--- config.mk ---
export PLATFORM = asap7
export DESIGN_NAME = mv_ctrl_fsm
export DESIGN_NICKNAME = d
export VERILOG_FILES = /design/src/rtl/mv_ctrl_pkg.sv /design/src/rtl/mv_ctrl_fsm_valid_pipe.sv /design/src/rtl/mv_ctrl_fsm.sv
export SDC_FILE = /design/constraint.sdc
export NUM_CORES = 1
export LEC_CHECK = 0
export BUFFER_PORTS_ARGS = -buffer_cell BUFx4_ASAP7_75t_R
export CAP_MARGIN = 20
export CORE_AREA = 1 1 7.8 8
export CORNER = WC
export CTS_CLUSTER_DIAMETER = 30
export CTS_CLUSTER_SIZE = 10
export DETAILED_ROUTE_END_ITERATION = 10
export DIE_AREA = 0 0 8.8 9
export PLACE_DENSITY = 0.85
export SYNTH_ARGS = -nofsm -noshare
export SYNTH_HDL_FRONTEND = slang
export SYNTH_SLANG_ARGS = --single-unit
--- constraint.sdc ---
# times in ps, capacitances in fF
create_clock -name clk -period 440 [get_ports clk]
set_input_delay 22 -clock clk [delete_from_list [all_inputs] [get_ports clk]]
set_output_delay 22 -clock clk [all_outputs]
set_load 2 [all_outputs]
--- src/rtl/mv_ctrl_pkg.sv ---
// Shared types and helpers for the matrix-vector multiply sequencer.
package mv_ctrl_pkg;

  typedef enum logic [2:0] {
    IDLE,
    LOAD,
    DRAIN,
    WRITE,
    DONE
  } state_t;

  localparam int RD_LAT_MAX = 4;

  function automatic int addr_width(input int depth);
    return (depth > 1) ? $clog2(depth) : 1;
  endfunction

endpackage

--- src/rtl/mv_ctrl_fsm_valid_pipe.sv ---
// Delays the {first, valid} read-beat flags by the BRAM read latency so they
// line up with read data arriving at the MAC array.
module mv_valid_pipe #(
  parameter int DEPTH = 1
) (
  input  logic clk,
  input  logic rst,
  input  logic first_i,
  input  logic valid_i,
  output logic first_o,
  output logic valid_o
);

  logic [1:0] stage_q [DEPTH];

  // NOTE: sequential state is written with <= so every stage samples its
  // neighbour's pre-edge value; blocking here would collapse the pipe.
  always_ff @(posedge clk) begin
    if (rst) begin
      // NOTE: every stage is cleared (the array is tiny) so an aborted job
      // cannot leave a stale valid or first beat in flight.
      for (int i = 0; i < DEPTH; i++) stage_q[i] <= '0;
    end else begin
      stage_q[0] <= {first_i, valid_i};
      for (int i = 1; i < DEPTH; i++) stage_q[i] <= stage_q[i-1];
    end
  end

  assign {first_o, valid_o} = stage_q[DEPTH-1];

endmodule

--- src/rtl/mv_ctrl_fsm.sv ---
// Job sequencer: N operand reads, drain for read latency, M result writes,
// with start/busy/done handshake and MAC/shift-register controls.
module mv_ctrl_fsm
  import mv_ctrl_pkg::*;
#(
  parameter int N          = 4,
  parameter int M          = 4,
  parameter int BRAM_DEPTH = 32,
  parameter int RD_LAT     = 1,
  localparam int AW        = addr_width(BRAM_DEPTH),
  localparam int WCW       = $clog2(M + 1)
) (
  input  logic           clk,
  input  logic           rst,
  input  logic           start_i,
  input  logic [AW-1:0]  rd_base_i,
  input  logic [AW-1:0]  wr_base_i,
  output logic           busy_o,
  output logic           done_o,
  output logic           rd_en_o,
  output logic [AW-1:0]  rd_addr_o,
  output logic           init_o,
  output logic           acc_en_o,
  output logic           shift_en_o,
  output logic           mem_wr_en_o,
  output logic [AW-1:0]  wr_addr_o,
  output logic [WCW-1:0] wr_count_o
);

  localparam int CW = $clog2(N + RD_LAT + 1);

  if (N < 1 || M < 1 || RD_LAT < 1 || RD_LAT > RD_LAT_MAX ||
      N >= BRAM_DEPTH || M > BRAM_DEPTH) begin : g_bad_params
    $error("mv_ctrl_fsm: illegal parameter combination");
  end

  state_t         state_q;
  logic [CW-1:0]  cnt_q;
  logic [AW-1:0]  wr_base_q;
  logic [AW-1:0]  rd_addr_q;
  logic [AW-1:0]  wr_addr_q;
  logic [WCW-1:0] wr_count_q;
  logic           busy_q;
  logic           done_q;
  logic           rd_en_q;
  logic           shift_en_q;
  logic           mem_wr_en_q;
  logic           first_beat;

  // Addresses wrap modulo BRAM_DEPTH, which need not be a power of two.
  function automatic logic [AW-1:0] addr_inc(input logic [AW-1:0] a);
    return (a == AW'(BRAM_DEPTH - 1)) ? '0 : a + 1'b1;
  endfunction

  always_ff @(posedge clk) begin
    if (rst) begin
      state_q     <= IDLE;
      cnt_q       <= '0;
      wr_base_q   <= '0;
      rd_addr_q   <= '0;
      wr_addr_q   <= '0;
      wr_count_q  <= '0;
      busy_q      <= 1'b0;
      done_q      <= 1'b0;
      rd_en_q     <= 1'b0;
      shift_en_q  <= 1'b0;
      mem_wr_en_q <= 1'b0;
    end else begin
      done_q      <= 1'b0;
      rd_en_q     <= 1'b0;
      shift_en_q  <= 1'b0;
      mem_wr_en_q <= 1'b0;
      wr_count_q  <= '0;
      case (state_q)
        IDLE: begin
          if (start_i) begin
            state_q   <= LOAD;
            busy_q    <= 1'b1;
            cnt_q     <= '0;
            wr_base_q <= wr_base_i;
            rd_addr_q <= rd_base_i;
            rd_en_q   <= 1'b1;
          end
        end
        LOAD: begin
          if (cnt_q == CW'(N - 1)) begin
            state_q <= DRAIN;
            cnt_q   <= '0;
          end else begin
            cnt_q     <= cnt_q + 1'b1;
            rd_en_q   <= 1'b1;
            rd_addr_q <= addr_inc(rd_addr_q);
          end
        end
        // Last read beat needs RD_LAT cycles to land plus one for the MAC register.
        DRAIN: begin
          if (cnt_q == CW'(RD_LAT)) begin
            state_q     <= WRITE;
            mem_wr_en_q <= 1'b1;
            wr_count_q  <= WCW'(1);
            wr_addr_q   <= wr_base_q;
            shift_en_q  <= (M > 1);
          end else begin
            cnt_q <= cnt_q + 1'b1;
          end
        end
        WRITE: begin
          if (wr_count_q == WCW'(M)) begin
            state_q <= DONE;
            done_q  <= 1'b1;
          end else begin
            mem_wr_en_q <= 1'b1;
            wr_count_q  <= wr_count_q + 1'b1;
            wr_addr_q   <= addr_inc(wr_addr_q);
            shift_en_q  <= (wr_count_q + WCW'(1)) != WCW'(M);
          end
        end
        DONE: begin
          state_q <= IDLE;
          busy_q  <= 1'b0;
        end
        default: begin
          state_q <= IDLE;
          busy_q  <= 1'b0;
        end
      endcase
    end
  end

  assign first_beat = rd_en_q && (state_q == LOAD) && (cnt_q == '0);

  mv_valid_pipe #(.DEPTH(RD_LAT)) u_valid_pipe (
    .clk     (clk),
    .rst     (rst),
    .first_i (first_beat),
    .valid_i (rd_en_q),
    .first_o (init_o),
    .valid_o (acc_en_o)
  );

  assign busy_o      = busy_q;
  assign done_o      = done_q;
  assign rd_en_o     = rd_en_q;
  assign rd_addr_o   = rd_addr_q;
  assign shift_en_o  = shift_en_q;
  assign mem_wr_en_o = mem_wr_en_q;
  assign wr_addr_o   = wr_addr_q;
  assign wr_count_o  = wr_count_q;

endmodule

==> flow_summary_export.csv, run 1 <==
group,metric,value,unit
timing,rsz0062_at_grt,"false",
clock_tree,cts_buffer_depth,2,
logic_synthesis,syn_avg_cell_area,0.120,µm²
setup_path,reg2reg_slack,36,ps
logic_synthesis,ys.flop_type,"DFFHQNx1",
cells_and_area,final_cell_mix,"BUFx4, DFFHQNx1, INVx1",
clock_tree,clk_pin_slew,44,ps
clock_tree,tritoncts,"built",
placed_design,dpl-instance-area,27.7,µm²
route,routedWlPerCell,1.48,µm
route,wl_m4,36,µm
setup_path,path_max_fanout,8,
clock_tree,cts_resized,0,
min_path,hold_path.class,"input pin to flip-flop",
logic_synthesis,synth_area,24.6,µm²
global_route,grt_pass1_vias,1646,
logic_synthesis,async_flop_share,0,%
route,dr.pass1.iters,2,
global_route,grt-ovfl-total,0,
setup_path,worstSetupStartpointType,"flip-flop",
cells_and_area,n_antenna_cell,0,
timing,finalSetupTns,0,ps
setup_path,worstPathArrival,456,ps
route,drt-m2-wl,155,µm
power_and_ir_drop,vdd_drop_max,1380,µV
global_route,track_usage,6.87,%
timing,finalMaxSlewViolations,0,
logic_synthesis,synth_top_cell_area_share,36.8,%
route,vias,1770,
clock_tree,clk_latency,75,ps
setup_path,path_cells,"NAND2x2, OR4x2, OR3x1, OA211x2, NOR2x1",
die,rows,25,
setup_path,slowest_delay,131,ps
route,dr.first_iter.drc_count,21,
clock_tree,cts_inserted_buffers,5,
setup_path,worstPathRequired,493,ps
setup_path,crit_slowest_cell,"DFFHQNx1",
die,num_io_pins,33,
die,core,45.6,µm²
timing,clock.fmax,2.48,GHz
logic_synthesis,synthCells,204,
die,dieArea,79.2,µm²
timing,skew,7.25,ps
logic_synthesis,synth.distinct_cells,27,
route,final_antenna_net_count,0,
cells_and_area,layout-drive-gt1-share,34.9,%
timing,slew-limit-headroom,43.6,%
logic_synthesis,syn-num-nets,217,
route,vias_per_cell,6.34,
route,m3_length,201,µm
timing,hold_viol_final,0,
placed_design,io_buffers,32,
placed_design,gp_congestion,0.494,
flow_run,maxCapViolCount,0,
setup_path,path_buf_inv,0,
logic_synthesis,synth-seq-cells,31,
cells_and_area,final_common_cell,"BUFx4",
setup_path,crit_path_end_kind,"flip-flop",
route,drc_errors,0,
power_and_ir_drop,leakagePower,0.376,µW
logic_synthesis,ys_seq_area_share,36.8,%
logic_synthesis,synth_top_cell_by_area,"DFFHQNx1",
timing,period_share,91.7,%
timing,worst_slack,36.3,ps
route,routed_wl,414,µm
placed_design,pre_cts_ws,42.7,ps
die,die_x,8.80,µm
run_status,status,"finished, final reports clean",
logic_synthesis,ys_top_cells_by_area,"DFFHQNx1, AO21x1, NAND2x1",
setup_path,critPathTopFamily,"simple AND/OR/NAND/NOR gates",
timing,tightestPinTransition,180,ps
cells_and_area,stdcell_area,28.6,µm²
power_and_ir_drop,p_total,179,µW
placed_design,dp_hpwl,303,µm
clock_tree,cts_setup_buffers,0,
cells_and_area,synthToLayoutAreaGrowth,16.3,%
global_route,grt_start_max_net_pins,18,
timing,layout_min_cycle_time,404,ps
global_route,grt_pass1_wl,685,µm
clock_tree,clock_sinks,31,
setup_path,path_class,"flip-flop to flip-flop",
logic_synthesis,yosys_warnings,1,
timing,whs,10.3,ps
die,start_util,53.9,%
timing,final-setup-viol-count,0,
clock_tree,cts_root_buf,"BUFx2",
die,die_h,9,µm
clock_tree,h-tree-depth,2,
cells_and_area,finalNetCount,243,
power_and_ir_drop,powerDensity,6260,nW/µm²
[report_power, final]
part	internal [µW]	leakage (µW)	switching [µW]
combinational	32.8	0.288	29.3
sequential	77.2	0.0821	8.25
clock	10.8	0.00566	20.4
total	121	0.376	57.9
[timing repair]
| item | CTS | global route |
|---|---|---|
| hold endpoints to repair | 7 | 5 |
| hold buffers | 1 | 5 |
| setup endpoints to repair | 0 | 0 |
[stage by stage]
stage / utilization (%) / std cells
floorplan: - / 204
global route: 62.7 / 279
CTS: 61.9 / 274
global placement: 60.8 / 267
detailed placement: 60.8 / 267
finish: 62.7 / 279
[worst register-to-register path: stages (launching register included)]
cell and delay, ps:
DFFHQNx1 131, NAND2x2 35, OR4x2 93, OR3x1 50, OA211x2 57, NOR2x1 16
[final cells by class]
type                       instances  area, µm²
sequential                        31       9.04
fill                             256       17.0
clock buffer                       6      0.437
tap                               50       1.46
timing repair buffer              39       3.78
multi-input combinational        127       12.7
inverter                          26       1.14
[flip-flops by register name, summed over array words and instances (netlist names), 2 cells and up]
| name | count |
|---|---|
| u_valid_pipe.stage_q | 2 |
| wr_count_o | 3 |
| state_q | 3 |
| wr_addr_o | 5 |
| rd_addr_o | 5 |
| cnt_q | 3 |
| wr_base_q | 5 |
[cells by family (layout without fill, tap and decap cells)]
logic type	Yosys count	count (layout)	synth area share (%)
AND/OR/NAND/NOR	71	71	26.5
AO/OA/AOI/OAI	53	53	23.3
XOR/XNOR	3	3	1.96
flip-flops	31	31	36.8
buffers and inverters	46	71	11.4
[final timing paths]
kind | to | from | cells after the start
worst max-delay path | wr_addr_o[0] | state_q[2] | 5
worst min-delay path | rd_addr_o[4] | rst | 3
worst max register to register | wr_addr_o[0] | state_q[2] | 5
worst min register to register | u_valid_pipe.stage_q[0][0] | rd_en_o | 1
[metal layers]
| layer | global-route usage [%] | share of wire (%) | up-vias |
|---|---|---|---|
| M7 | 0 | 0 | - |
| M2 | 14.0 | 37 | 924 |
| M1 | - | - | 729 |
| M5 | 3.71 | 4.8 | 0 |
| M4 | 2.86 | 8.7 | 28 |
| M3 | 13.2 | 49 | 89 |
| M6 | 0 | 0 | 0 |
[synthesized netlist by cell type, types with 2 or more instances]
| cell type | count |
|---|---|
| AOI211x1 | 2 |
| AO32x1 | 5 |
| INVx1 | 26 |
| OA211x2 | 10 |
| OR3x1 | 14 |
| OR2x2 | 6 |
| NOR2x1 | 14 |
| AND2x2 | 5 |
| OR4x1 | 3 |
| AND3x1 | 8 |
| AOI21x1 | 7 |
| AO21x1 | 17 |
| AND2x4 | 2 |
| AND4x1 | 2 |
| BUFx6f | 2 |
| XOR2x2 | 2 |
| OAI21x1 | 4 |
| NAND2x1 | 14 |
| BUFx2 | 14 |
| BUFx3 | 4 |
| OA21x2 | 7 |
| DFFHQNx1 | 31 |
(Power assumes the default switching activity.)
==> run 2, diff against run 1 <==
--- a/config.mk
+++ b/config.mk
@@ -13,7 +13,7 @@
 export CTS_CLUSTER_SIZE = 10
 export DETAILED_ROUTE_END_ITERATION = 10
 export DIE_AREA = 0 0 8.8 9
-export PLACE_DENSITY = 0.85
+export PLACE_DENSITY_LB_ADDON = 0.15
 export SYNTH_ARGS = -nofsm -noshare
 export SYNTH_HDL_FRONTEND = slang
 export SYNTH_SLANG_ARGS = --single-unit
==> flow_summary_export.csv, run 2 (synthesis results as in run 1) <==
group,metric,value,unit
global_route,track_usage,7.55,%
setup_path,crit_slowest_cell,"DFFHQNx1",
timing,rsz0062_at_grt,"false",
placed_design,dp_hpwl,350,µm
cells_and_area,synthToLayoutAreaGrowth,15.1,%
clock_tree,h-tree-depth,2,
global_route,grt_start_max_net_pins,18,
die,core,45.6,µm²
cells_and_area,stdcell_count,275,
flow_run,maxCapViolCount,0,
timing,clock.fmax,2.45,GHz
cells_and_area,n_antenna_cell,0,
run_status,status,"finished, final reports clean",
timing,finalSetupTns,0,ps
die,die_x,8.80,µm
die,rows,25,
timing,period_share,92.9,%
setup_path,path_buf_inv,1,
route,vias,1759,
min_path,hold_path.class,"input pin to flip-flop",
setup_path,critPathTopFamily,"flip-flops",
route,routed_wl,458,µm
route,drc_errors,0,
timing,tightestPinTransition,186,ps
global_route,grt-ovfl-total,0,
route,final_antenna_net_count,0,
timing,skew,5.85,ps
setup_path,critPathLaunch,"state_q[0]",
setup_path,worstReg2RegEnd,"state_q[1]",
cells_and_area,layout-drive-gt1-share,33.8,%
route,routedWlPerCell,1.67,µm
setup_path,regToRegStartpoint,"state_q[0]",
clock_tree,cts_buffer_depth,2,
setup_path,path_max_fanout,6,
setup_path,reg2reg_slack,31,ps
setup_path,worstSetupStartpointType,"flip-flop",
setup_path,reg2reg_depth,5,
min_path,hold_depth,2,
die,die_h,9,µm
die,start_util,53.9,%
placed_design,pre_cts_ws,37.7,ps
route,wl_m4,37,µm
power_and_ir_drop,leakagePower,0.372,µW
setup_path,path_cells,"INVx1, AND3x1, AO221x1, AND2x2, OA21x2",
timing,hold_viol_final,0,
cells_and_area,final_cell_mix,"BUFx4, DFFHQNx1, INVx1",
clock_tree,cts_root_buf,"BUFx2",
placed_design,io_buffers,32,
setup_path,path_class,"flip-flop to flip-flop",
timing,finalMaxSlewViolations,0,
clock_tree,cts_resized,0,
clock_tree,cts_inserted_buffers,5,
min_path,hold_end,"wr_base_q[3]",
route,m3_length,234,µm
route,dr.first_iter.drc_count,34,
clock_tree,clk_pin_slew,43,ps
placed_design,gp_congestion,0.524,
min_path,worstHoldStart,"wr_base_i[3]",
power_and_ir_drop,vdd_drop_max,1040,µV
clock_tree,tritoncts,"built",
power_and_ir_drop,p_total,179,µW
route,drt-m2-wl,164,µm
setup_path,crit_path_end_kind,"flip-flop",
cells_and_area,final_common_cell,"BUFx4",
route,dr.pass1.iters,2,
setup_path,worstPathArrival,461,ps
clock_tree,clock_sinks,31,
clock_tree,clk_latency,73,ps
die,dieArea,79.2,µm²
route,vias_per_cell,6.40,
global_route,grt_pass1_vias,1755,
timing,layout_min_cycle_time,409,ps
timing,slew-limit-headroom,42.0,%
timing,worst_slack,31.4,ps
setup_path,worstPathRequired,493,ps
timing,final-setup-viol-count,0,
die,num_io_pins,33,
cells_and_area,finalNetCount,239,
placed_design,placed_cells,267,
global_route,grt_pass1_wl,754,µm
power_and_ir_drop,powerDensity,6340,nW/µm²
cells_and_area,fin_util,62.1,%
setup_path,slowest_delay,120,ps
run 2: changes by cell type in the layout (fill, tap and decap cells not counted):
cell   previous run  this run
BUFx2            13         9
run 2: how the worst max path moves through the flow:
stage / slack [ps] / cells past startpoint / to
final: 31 / 5 / state_q[1]
after global routing: 19 / 6 / wr_addr_o[4]
after CTS: 34 / 5 / state_q[1]
after detailed placement: 38 / 5 / state_q[1]
after global placement: 46 / 5 / wr_addr_o[0]
after floorplan: 57 / 6 / rd_addr_o[0]
run 2: timing repair:
item,CTS,global route
hold buffers,1,1
setup buffers,0,0
endpoints found under the hold margin,7,1
run 2: through the flow:
| step | instance area [µm²] | hold WS, ps |
|---|---|---|
| final | 28.3 | 4.28 |
| after global placement | 27.7 | 74.1 |
| after floorplan | 24.6 | 51.6 |
| after detailed placement | 27.7 | 74.9 |
| after CTS | 28.2 | 2.83 |
| after global routing | 28.3 | 0.360 |
run 2: per-layer routing:
metal	GRT usage (%)	share of wire (%)	up-vias
M1	-	-	721
M7	0	0	-
M2	14.5	36	918
M5	2.81	4.6	0
M4	3.07	8.1	23
M3	16.2	51	97
M6	0	0	0
run 2: power breakdown:
group / leakage (µW) / switching, µW / internal [µW]
clock: 0.00566 / 20.1 / 10.8
sequential: 0.0821 / 8.37 / 77.2
combinational: 0.284 / 30.0 / 32.4
total: 0.372 / 58.4 / 120
run 2: area by class of cell:
cell class	count	area, µm²
clock buffer	6	0.437
fill	258	17.3
inverter	26	1.14
multi-input combinational	127	12.7
sequential	31	9.04
tap	50	1.46
timing repair buffer	35	3.48
==> run 3, diff against run 2 <==
--- a/config.mk
+++ b/config.mk
@@ -13,7 +13,7 @@
 export CTS_CLUSTER_SIZE = 10
 export DETAILED_ROUTE_END_ITERATION = 10
 export DIE_AREA = 0 0 8.8 9
-export PLACE_DENSITY_LB_ADDON = 0.15
+export PLACE_DENSITY = 0.78
 export SYNTH_ARGS = -nofsm -noshare
 export SYNTH_HDL_FRONTEND = slang
 export SYNTH_SLANG_ARGS = --single-unit
==> flow_summary_export.csv, run 3 (synthesis results as in run 1) <==
group,metric,value,unit
cells_and_area,nFillCells,261,
die,dieArea,79.2,µm²
timing,final-setup-viol-count,0,
placed_design,dpl-instance-area,27.8,µm²
power_and_ir_drop,leakagePower,0.381,µW
timing,rsz0062_at_grt,"false",
global_route,grt-ovfl-total,0,
clock_tree,cts_resized,0,
cells_and_area,synthToLayoutAreaGrowth,17.6,%
placed_design,io_buffers,32,
route,routedWlPerCell,1.45,µm
global_route,grt_start_max_net_pins,18,
run_status,status,"finished, final reports clean",
clock_tree,clock_sinks,31,
clock_tree,cts_buffer_depth,2,
timing,period_share,92.6,%
clock_tree,cts_inserted_buffers,5,
clock_tree,cts_setup_buffers,0,
route,dr.first_iter.drc_count,47,
setup_path,slowest_delay,120,ps
global_route,grt_pass1_wl,703,µm
route,vias_per_cell,6.24,
cells_and_area,final_cell_mix,"BUFx4, DFFHQNx1, INVx1",
route,m3_length,188,µm
die,core,45.6,µm²
die,start_util,53.9,%
cells_and_area,final_common_cell,"BUFx4",
global_route,grt_pass1_vias,1679,
clock_tree,cts_root_buf,"BUFx2",
route,wl_m4,34,µm
cells_and_area,n_antenna_cell,0,
clock_tree,clk_pin_slew,46,ps
clock_tree,h-tree-depth,2,
min_path,hold_path.class,"input pin to flip-flop",
setup_path,path_buf_inv,1,
timing,hold_viol_final,0,
setup_path,reg2reg_slack,33,ps
clock_tree,tritoncts,"built",
route,routed_wl,409,µm
global_route,track_usage,6.92,%
setup_path,worstPathRequired,494,ps
setup_path,path_max_fanout,6,
die,rows,25,
placed_design,gp_congestion,0.485,
route,drc_errors,0,
route,dr.pass1.iters,2,
setup_path,crit_slowest_cell,"DFFHQNx1",
timing,finalSetupTns,0,ps
route,vias,1760,
setup_path,critPathTopFamily,"flip-flops",
timing,clock.fmax,2.46,GHz
power_and_ir_drop,powerDensity,6480,nW/µm²
timing,skew,6.65,ps
clock_tree,clk_latency,76,ps
die,die_x,8.80,µm
cells_and_area,stdcell_area,28.9,µm²
route,drt-m2-wl,161,µm
die,die_h,9,µm
power_and_ir_drop,vdd_drop_max,1360,µV
clock_tree,postCtsHoldBufs,6,
setup_path,crit_path_end_kind,"flip-flop",
timing,slew-limit-headroom,44.1,%
placed_design,dp_hpwl,302,µm
timing,finalMaxSlewViolations,0,
die,num_io_pins,33,
setup_path,worstPathArrival,461,ps
cells_and_area,finalNetCount,244,
cells_and_area,layout-drive-gt1-share,35.8,%
route,final_antenna_net_count,0,
setup_path,worstSetupStartpointType,"flip-flop",
route,dr.max_layer_used,"M5",
setup_path,path_cells,"INVx1, AND3x1, AO221x1, AND2x2, OA21x2",
timing,layout_min_cycle_time,407,ps
flow_run,maxCapViolCount,0,
setup_path,path_class,"flip-flop to flip-flop",
timing,tightestPinTransition,179,ps
==> run 3: through the flow <==
stage	setup slack (ps)	hold WS (ps)	utilization [%]	total power, µW	instances
2_1_floorplan	57.0	51.6	-	142	204
4_1_cts	32.1	5.87	63.4	188	282
5_1_grt	22.4	5.31	63.4	194	282
6_report	32.7	8.03	63.4	187	282
3_5_place_dp	37.4	75.3	61.0	150	268
3_3_place_gp	44.3	73.9	61.0	150	268
==> run 3: worst paths after layout <==
kind / endpoint / start / cells past startpoint
worst max-delay path: state_q[1] / state_q[0] / 5
worst min-delay path: wr_addr_o[4] / rst / 3
worst max register to register: state_q[1] / state_q[0] / 5
worst min register to register: u_valid_pipe.stage_q[0][0] / rd_en_o / 1
==> run 3: power breakdown <==
group / leakage [µW] / internal (µW) / total [µW] / switching (µW)
registers: 0.0821 / 77.1 / 85.0 / 7.81
clock network: 0.00943 / 17.2 / 38.9 / 21.7
logic: 0.289 / 33.2 / 63.2 / 29.7
total: 0.381 / 127 / 187 / 59.2
==> run 3: cell type report <==
cell class                      instances  area (µm²)  area share (%)
Tap cell                               50        1.46            5.05
Timing Repair Buffer                   40        3.85            13.3
Sequential cell                        31        9.04            31.3
Inverter                               26        1.14            3.94
Multi-Input combinational cell        127        12.7            44.1
Clock buffer                            8       0.671            2.32
==> run 3: tightest hold or removal path: stages <==
cell and delay (ps):
BUFx2 19, BUFx4 49, AOI21x1 19
==> run 3: per-layer routing <==
| layer | GRT usage, % | up-vias |
|---|---|---|
| M5 | 3.26 | 0 |
| M6 | 0 | 0 |
| M7 | 0 | - |
| M3 | 13.1 | 98 |
| M1 | - | 733 |
| M2 | 14.8 | 902 |
| M4 | 2.76 | 27 |
